==> src/rtl/ram_master.sv <==
// Burst controller for a small asynchronous-read RAM with wr/rd strobes.
// Commands, write beats and read beats all use valid/ready handshakes.
module ram_master #(
    parameter int unsigned ADDR_W = 4,
    parameter int unsigned DATA_W = 4
) (
    input  logic              clk,
    input  logic              rst_n,
    input  logic              cmd_valid,
    output logic              cmd_ready,
    input  logic              cmd_write,
    input  logic [ADDR_W-1:0] cmd_addr,
    input  logic [ADDR_W-1:0] cmd_len,
    input  logic              wdata_valid,
    output logic              wdata_ready,
    input  logic [DATA_W-1:0] wdata,
    output logic              rdata_valid,
    input  logic              rdata_ready,
    output logic [DATA_W-1:0] rdata,
    output logic              busy,
    output logic [ADDR_W-1:0] mem_addr,
    output logic [DATA_W-1:0] mem_wdata,
    output logic              mem_wr,
    output logic              mem_rd,
    input  logic [DATA_W-1:0] mem_rdata
);

    typedef enum logic [1:0] {StIdle, StWrite, StRead} state_e;

    state_e            state_q, state_d;
    logic [ADDR_W-1:0] cur_addr_q, cur_addr_d;
    logic [ADDR_W-1:0] beats_left_q, beats_left_d;
    logic [ADDR_W-1:0] mem_addr_q, mem_addr_d;
    logic [DATA_W-1:0] mem_wdata_q, mem_wdata_d;
    logic [DATA_W-1:0] rdata_q, rdata_d;
    logic              mem_wr_q, mem_wr_d;
    logic              mem_rd_q, mem_rd_d;
    logic              rdata_valid_q, rdata_valid_d;
    logic              cmd_fire, wr_fire, slot_free;

    always_ff @(posedge clk or negedge rst_n) begin
        if (!rst_n) begin
            state_q       <= StIdle;
            cur_addr_q    <= '0;
            beats_left_q  <= '0;
            mem_addr_q    <= '0;
            mem_wdata_q   <= '0;
            rdata_q       <= '0;
            mem_wr_q      <= 1'b0;
            mem_rd_q      <= 1'b0;
            rdata_valid_q <= 1'b0;
        end else begin
            state_q       <= state_d;
            cur_addr_q    <= cur_addr_d;
            beats_left_q  <= beats_left_d;
            mem_addr_q    <= mem_addr_d;
            mem_wdata_q   <= mem_wdata_d;
            rdata_q       <= rdata_d;
            mem_wr_q      <= mem_wr_d;
            mem_rd_q      <= mem_rd_d;
            rdata_valid_q <= rdata_valid_d;
        end
    end

    assign cmd_fire  = cmd_valid & cmd_ready;
    assign wr_fire   = wdata_valid & wdata_ready;
    assign slot_free = ~rdata_valid_q | rdata_ready;

    always_comb begin
        state_d       = state_q;
        cur_addr_d    = cur_addr_q;
        beats_left_d  = beats_left_q;
        mem_addr_d    = mem_addr_q;
        mem_wdata_d   = mem_wdata_q;
        rdata_d       = rdata_q;
        mem_wr_d      = 1'b0;
        mem_rd_d      = mem_rd_q;
        // A consumed beat frees the slot unless a new capture refills it below.
        rdata_valid_d = rdata_valid_q & ~rdata_ready;
        unique case (state_q)
            StIdle: begin
                if (cmd_fire) begin
                    cur_addr_d   = cmd_addr;
                    beats_left_d = cmd_len;
                    if (cmd_write) begin
                        state_d = StWrite;
                    end else begin
                        state_d    = StRead;
                        mem_addr_d = cmd_addr;
                        mem_rd_d   = 1'b1;
                    end
                end
            end
            StWrite: begin
                if (wr_fire) begin
                    mem_addr_d   = cur_addr_q;
                    mem_wdata_d  = wdata;
                    mem_wr_d     = 1'b1;
                    cur_addr_d   = cur_addr_q + ADDR_W'(1);
                    beats_left_d = beats_left_q - ADDR_W'(1);
                    if (beats_left_q == '0) begin
                        state_d = StIdle;
                    end
                end
            end
            StRead: begin
                if (slot_free) begin
                    rdata_d       = mem_rdata;
                    rdata_valid_d = 1'b1;
                    mem_addr_d    = mem_addr_q + ADDR_W'(1);
                    beats_left_d  = beats_left_q - ADDR_W'(1);
                    if (beats_left_q == '0) begin
                        mem_rd_d = 1'b0;
                        state_d  = StIdle;
                    end
                end
            end
            default: state_d = StIdle;
        endcase
    end

    // Holding off new commands until the write strobe drops keeps wr and rd exclusive.
    always_comb begin
        cmd_ready   = (state_q == StIdle) & ~rdata_valid_q & ~mem_wr_q;
        wdata_ready = (state_q == StWrite);
        busy        = (state_q != StIdle);
    end

    assign mem_addr    = mem_addr_q;
    assign mem_wdata   = mem_wdata_q;
    assign mem_wr      = mem_wr_q;
    assign mem_rd      = mem_rd_q;
    assign rdata       = rdata_q;
    assign rdata_valid = rdata_valid_q;

endmodule
==> config.mk <==
export PLATFORM = ihp-sg13g2
export DESIGN_NAME = ram_master
export DESIGN_NICKNAME = d
export VERILOG_FILES = /design/src/rtl/ram_master.sv
export SDC_FILE = /design/constraint.sdc
export NUM_CORES = 1
export LEC_CHECK = 0
export BUFFER_PORTS_ARGS = -buffer_cell sg13g2_buf_1
export CAP_MARGIN = 30
export CORE_MARGIN = 20
export CORE_UTILIZATION = 54
export CTS_CLUSTER_SIZE = 6
export DETAILED_ROUTE_END_ITERATION = 10
export PLACE_DENSITY = 0.81
export SKIP_CTS_REPAIR_TIMING = 1
export SLEW_MARGIN = 15
export SYNTH_ARGS = -nofsm -noshare
export SYNTH_HDL_FRONTEND = slang
export SYNTH_SLANG_ARGS = --single-unit
==> constraint.sdc <==
create_clock -name clk -period 1.4 [get_ports clk]
set_clock_uncertainty 0.05 [all_clocks]
set_input_delay 0.21 -clock clk [delete_from_list [all_inputs] [get_ports clk]]
set_output_delay 0.21 -clock clk [all_outputs]
set_load 0.02 [all_outputs]
==> key figures, run 1 <==
Outcome
  • Status: finished, final reports clean

Routing
  • Routed vias: 1364
  • Final ANT Viol Nets: 0
  • Detailed-route wire length per cell: 25.94 um
  • Metal4 routed WL: 215 um
  • Drt initial violations: 136
  • Total wire length: 5.630 mm
  • 1st-pass router iterations: 4
  • DR top layer: Metal4
  • WL Metal2: 3.193 mm
  • Metal3 Wirelength: 2.221 mm
  • Avg Vias per Cell: 6.286
  • Drt drc: 0

Die
  • IO Pins: 40
  • Die width: 110.4 um
  • Tap Count: 0
  • Die area: 0.01219 mm2
  • Initial Utilization: 0.5947
  • Die H: 110.4 um
  • Core area: 0.004503 mm2
  • Site row count: 17

Placement
  • Placed wire-length estimate: 4.560 mm
  • Worst slack at placement: 0.1867 ns
  • Placed instance area: 0.002947 mm2
  • Placer Congestion: 0.5061
  • Port bufs: 39

Synthesis
  • Largest family of logic cells by synthesized area: simple AND/OR/NAND/NOR gates
  • Post-Syn Nets: 186
  • Mux cell area share after synthesis: 0.08131
  • Compound-cell area share of the yosys netlist: 0.1341
  • Synth top cells by count: dfrbpq_1 (25), o21ai_1 (14), inv_1 (12), mux2_1 (12)
  • Most used DFF post-synth: dfrbpq_1
  • Cell with the most instances after synthesis: dfrbpq_1
  • Seq/Total Area, Yosys: 0.4574
  • Avg Inst Size Synth: 16.33 um2
  • Post-Syn Area: 0.002678 mm2
  • Top cells by area, synth: dfrbpq_1 (46%), mux2_1 (8.1%), o21ai_1 (4.7%), nand3_1 (3.7%), nor2_1 (3.0%)
  • Leading area contributor after synthesis: dfrbpq_1
  • XOR/XNOR Fraction of Synth Area: 0.005421
  • Yosys top cell area share: 0.4574
  • Netlist cell types: 32
  • Mapped Cells: 164
  • YS warnings: 1
  • Synthesized flop and latch total: 25
  • Simple-gate portion of the synthesized area: 0.2473

Critical path
  • Buf/Inv on CP: 1
  • WP data required: 1.41 ns
  • Most used cell, CP: a22oi_1
  • Worst path slowest cell: dfrbpq_1
  • Worst-path cell chain: buf_2, nor2b_2, a22oi_1, nor3_1, a22oi_1
  • Top delay family on crit path: simple AND/OR/NAND/NOR gates
  • Max stage delay on crit path: 0.28 ns
  • Crit path kind: reg -> reg
  • Setup crit end kind: flop
  • Crit path max fanout: 8
  • CP Launch Type: flop
  • Crit path DAT: 1.28 ns

Final layout
  • Fraction of layout cells with a size suffix above 1: 0.05991
  • Nets: 238
  • Fillers: 223
  • Layout Cell Area excl Fill: 0.003035 mm2
  • Ant diodes: 0
  • Area grow syn2layout: 13.35%

Job
  • Max_cap viols: 0

Power
  • VDD IR max: 11.57 mV
  • PD cells: 1124 mW/mm2
  • Final Power: 3.412 mW
  • Static leakage: 107.5 nW

GRT
  • Initial antenna violation count: 0
  • GRT Resource Usage Total: 0.06620
  • Largest net degree at the start of global routing: 9
  • Vias in the first global route: 1387
  • Grt ovf: 0
  • Global-route wire length before repair: 8.985 mm

Clock network
  • Clk slew on worst S/H paths: 0.05 ns
  • Clock root cell: buf_4
  • H-tree Lvls: 2
  • Clock Sinks: 25
  • CTS tree: done
  • Clock tree buffer depth: 2
  • Clock latency reported for the late side of the worst-skew pair: 0.19 ns
  • Number of CTS-inserted buffers: 5

STA
  • Tmin final: 1.276 ns
  • Max-fanout violation count: 0
  • Final Worst Setup Slack: 0.1242 ns
  • Hold Fails Final Rpt: 0
  • Setup violators final: 0
  • Worst slew pin tran: 0.3546 ns
  • RSZ-0062 raised after global routing: false
  • Fmax: 0.7838 GHz
  • Slew headroom: 0.8586
  • Pins Over Slew Limit: 0
  • Tcrit/Tclk final: 0.9113
  • Fin Setup TNS: 0 ns

Worst hold path
  • Worst hold-check path type: in -> reg
-- cells by family after synthesis --
kind of cell,count (synthesis)
AOI/OAI and AO/OA,35
xor gates and xnor gates,1
and+or+nand+nor,70
buffers and inverters,21
muxes,12
DFF,25
-- final timing paths --
check	startpoint	endpoint	slack [ns]	cells after the start
setup / recovery	state_q[1]	mem_addr[2]	0.12	5
setup reg to reg	state_q[1]	mem_addr[2]	0.12	5
min in group asynchronous	rst_n	beats_left_q[3]	0.29	1
max in group asynchronous	rst_n	cur_addr_q[1]	0.71	2
hold reg to reg	mem_rd	mem_rd	0.26	2
hold / removal	mem_rdata[2]	rdata[2]	0.15	2
-- stage by stage --
stage               std cells    util  hold WS, ns
floorplan                 164       -       0.2261
global placement          209  0.6543       0.2380
detailed placement        209  0.6543       0.2476
CTS                       217  0.6741       0.1482
global route              217  0.6741       0.1311
finish                    217  0.6741       0.1505
-- power breakdown --
group | total (mW) | switching [mW] | internal, mW
Clock | 0.302 | 0.163 | 0.139
Combinational | 1.47 | 0.852 | 0.613
Sequential | 1.64 | 0.199 | 1.45
Total | 3.41 | 1.21 | 2.20
-- routing by layer --
layer   GRT usage  up-vias
Metal1          -      709
Metal4   0.002357        0
Metal2     0.1842      624
Metal5          0        -
Metal3    0.09091       31
-- registers in the layout, summed over array words and instances, names as in the netlist --
name and count:
mem_rd 1, mem_wr 1, mem_wdata 4, rdata_valid 1, state_q 2, rdata 4, cur_addr_q 4, mem_addr 4
beats_left_q 4
-- final cells by class --
cell class	instances	area, um2	area share
inverter	13	72.58	0.02391
clock buffer	5	72.58	0.02391
timing repair buffer	53	395.5	0.1303
multi-input combinational	118	1254	0.4130
clock inverter	3	16.33	0.005380
sequential	25	1225	0.4035
-- cells in the final DEF (no fill, tap or decap), types with 7 or more instances in the layout --
master    instances
inv_1            15
nor3_1            8
nor2_1           11
mux2_1           12
dfrbpq_1         25
a21oi_1           8
buf_1            50
o21ai_1          14
nand3_1          11
nand2_1           7
Note: power is estimated with default switching activity, not from simulation.
==> run 2, diff against run 1 <==
--- a/config.mk
+++ b/config.mk
@@ -5,10 +5,11 @@
 export SDC_FILE = /design/constraint.sdc
 export NUM_CORES = 1
 export LEC_CHECK = 0
+export ABC_AREA = 1
 export BUFFER_PORTS_ARGS = -buffer_cell sg13g2_buf_1
 export CAP_MARGIN = 30
 export CORE_MARGIN = 20
-export CORE_UTILIZATION = 54
+export CORE_UTILIZATION = 53
 export CTS_CLUSTER_SIZE = 6
 export DETAILED_ROUTE_END_ITERATION = 10
 export PLACE_DENSITY = 0.81
==> key figures, run 2 <==
GRT
  • Grt ovf: 0 (unchanged)
  • Vias in the first global route: 1204 (-13%)
  • Initial antenna violation count: 0 (unchanged)
  • Metal3 track demand over resource: 0.09003 (-0.0008832)
  • Busiest grt layer: Metal2
  • GR Util Metal4: 0 (-0.002357)
  • Metal2 usage: 0.1616 (-0.02257)
  • Largest net degree at the start of global routing: 9 (unchanged)
  • GRT Resource Usage Total: 0.06064 (-0.005562)
  • Global-route wire length before repair: 7.531 mm (-16%)

Routing
  • Routed vias: 1196 (-12%)
  • Final ANT Viol Nets: 0 (unchanged)
  • Drt initial violations: 69 (-49%)
  • Total wire length: 4.823 mm (-14%)
  • Avg Vias per Cell: 5.722 (-9.0%)
  • Drt drc: 0 (unchanged)
  • 1st-pass router iterations: 4 (unchanged)
  • Detailed-route wire length per cell: 23.08 um (-11%)

Critical path
  • R2r setup slk: 0.20 ns (+0.08 ns)
  • WP data required: 1.14 ns (-0.27 ns)
  • Crit path DAT: 1.03 ns (-0.25 ns)
  • Setup crit end: wdata_ready
  • R2R cell count: 5 (unchanged)
  • Most used cell, CP: buf_1
  • Crit path kind: reg -> out
  • Worst-path cell chain: inv_4, nand2_2, buf_1, inv_2, buf_1
  • Critical R2R Launch: state_q[1]
  • Crit path max fanout: 7 (-1)
  • Max stage delay on crit path: 0.31 ns (+0.03 ns)
  • Critical path startpoint: state_q[1]
  • Setup crit end kind: output port
  • Worst path slowest cell: dfrbpq_1
  • CP Launch Type: flop
  • R2R Path End: mem_addr[3]

Outcome
  • Status: finished, final reports clean

Power
  • Internal power: 2.013 mW (-8.4%)
  • Static leakage: 104.5 nW (-2.7%)
  • Sw frac: 0.3612 (+0.005334)
  • Final Power: 3.152 mW (-7.6%)
  • VDD IR max: 7.337 mV (-37%)
  • PD cells: 1129 mW/mm2 (+0.43%)
  • Sw Pwr: 1.138 mW (-6.2%)
  • Clk pwr share: 0.073 (-0.015)
  • Reg power frac: 0.512 (+0.030)
  • Combinational share of power: 0.415 (-0.015)

Synthesis
  • Synth top cells by count: nand2_1 (38), dfrbpq_1 (25), o21ai_1 (21), inv_1 (14), nor2_1 (11)
  • Post-Syn Area: 0.002426 mm2 (-9.4%)
  • Yosys top cell area share: 0.5049 (+0.04751)
  • Seq/Total Area, Yosys: 0.5049 (+0.04751)
  • Cell with the most instances after synthesis: nand2_1
  • Post-Syn Nets: 180 (-3.2%)
  • Leading area contributor after synthesis: dfrbpq_1
  • Mapped Cells: 158 (-3.7%)
  • YS warnings: 1 (unchanged)
  • Top cells by area, synth: dfrbpq_1 (50%), nand2_1 (11%), o21ai_1 (7.9%), mux2_1 (6.0%), nor2_1 (3.3%)
  • Netlist cell types: 24 (-25%)
  • Most used DFF post-synth: dfrbpq_1
  • Avg Inst Size Synth: 15.35 um2 (-6.0%)
  • Synthesized flop and latch total: 25 (unchanged)

Clock network
  • Clock latency reported for the late side of the worst-skew pair: 0.21 ns (+0.02 ns)
  • Clock tree buffer depth: 2 (unchanged)
  • H-tree Lvls: 2 (unchanged)
  • Clock Sinks: 25 (unchanged)
  • Clock root cell: buf_2
  • Clk slew on worst S/H paths: 0.08 ns (+0.03 ns)
  • Number of CTS-inserted buffers: 5 (unchanged)
  • CTS tree: done

Die
  • Die area: 0.01159 mm2 (-4.9%)
  • Core area: 0.004318 mm2 (-4.1%)
  • Tap Count: 0 (unchanged)
  • Initial Utilization: 0.5618 (-0.03292)
  • Die width: 107.7 um (-2.5%)
  • IO Pins: 40 (unchanged)
  • Site row count: 17 (unchanged)
  • Die H: 107.7 um (-2.5%)

STA
  • Max-fanout violation count: 0 (unchanged)
  • Worst slew pin tran: 0.2516 ns (-0.1030 ns)
  • Hold Worst Slack: 0.1435 ns (-0.006913 ns)
  • Hold Fails Final Rpt: 0 (unchanged)
  • RSZ-0062 raised after global routing: false
  • Tcrit/Tclk final: 0.9202 (+0.008890)
  • Pins Over Slew Limit: 0 (unchanged)
  • Fin Setup TNS: 0 ns (unchanged)
  • Setup violators final: 0 (unchanged)
  • Slew headroom: 0.8997 (+0.04109)
  • Fmax: 0.7762 GHz (-0.97%)
  • Tmin final: 1.288 ns (+0.01245 ns)

Final layout
  • Most frequent cells in the layout: buf_1 (44), nand2_1 (38), dfrbpq_1 (25), o21ai_1 (21), inv_1 (17)
  • Nets: 230 (-3.4%)
  • Ant diodes: 0 (unchanged)
  • Finished Layout Cells: 209 (-3.7%)
  • Final core utilization: 0.6466 (-0.02741)
  • Area grow syn2layout: 15.11%
  • Fraction of layout cells with a size suffix above 1: 0.09091 (+0.03100)
  • Commonest non-fill, non-tap cell in the layout: buf_1

Placement
  • Placed Instances: 201 (-3.8%)
  • Placer Congestion: 0.5002 (-1.2%)
  • Placed wire-length estimate: 3.991 mm (-12%)
  • Port bufs: 39 (unchanged)

Worst hold path
  • Worst hold-check path type: in -> reg

Job
  • Max_cap viols: 0 (unchanged)
run 2: cell types whose count changed in the layout (fill, tap and decap cells not counted), sizes merged, moves of 6 or more:
cell,previous run,this run
nor3,8,1
nand2,8,41
buf,58,49
o21ai,14,21
nor2b,8,2
a22oi,6,0
run 2: worst max-delay path: cells and delay by family, from the launching register on:
| kind | cells | cell delay, ns |
|---|---|---|
| buffers and inverters | 4 | 0.45 |
| flip-flops | 1 | 0.31 |
| AND/OR/NAND/NOR | 1 | 0.06 |
run 2: power groups by stage:
stage | clock network [mW] | registers, mW | logic, mW
floorplan | 0 | 1.71 | 0.858
global placement | 0 | 1.61 | 1.25
detailed placement | 0 | 1.63 | 1.31
CTS | 0.236 | 1.62 | 1.32
global route | 0.269 | 1.64 | 1.46
finish | 0.229 | 1.61 | 1.31
run 2: how the worst min path moves through the flow:
stage,start,endpoint,slack [ns],depth (start not counted)
global route,wdata[2],mem_wdata[2],0.11,2
floorplan,beats_left_q[3],beats_left_q[3],0.22,2
CTS,wdata[2],mem_wdata[2],0.13,2
finish,wdata[2],mem_wdata[2],0.14,2
detailed placement,mem_rd,mem_rd,0.23,2
global placement,mem_rd,mem_rd,0.23,2
run 2: through the flow:
step           area, um2  worst slack (ns)
2_1_floorplan       2426            0.4105
3_3_place_gp        2731            0.2892
3_5_place_dp        2731            0.2531
4_1_cts             2792           0.09023
5_1_grt             2792          0.002346
6_report            2792            0.1117
run 2: kinds of logic (layout without fill, tap and decap cells):
group                     after synthesis  after routing  share of synthesized area
and+or+nand+nor                        75             75                     0.2573
DFF                                    25             25                     0.5049
xor gates and xnor gates                4              4                    0.02393
muxes                                   8              8                    0.05984
AOI/OAI and AO/OA                      27             27                     0.1032
buffers and inverters                  19             70                    0.05086
run 2: cell type report:
class | instances | area, um2
Fill cell | 242 | 1526
Timing Repair Buffer | 44 | 319.3
Sequential cell | 25 | 1225
Inverter | 18 | 108.9
Clock inverter | 3 | 16.33
Multi-Input combinational cell | 114 | 1078
Clock buffer | 5 | 45.36
run 2: layer usage:
| layer | routed length [um] | vias to the layer above |
|---|---|---|
| Metal3 | 2069 | 23 |
| Metal5 | 0 | - |
| Metal1 | - | 635 |
| Metal4 | 110 | 0 |
| Metal2 | 2642 | 538 |
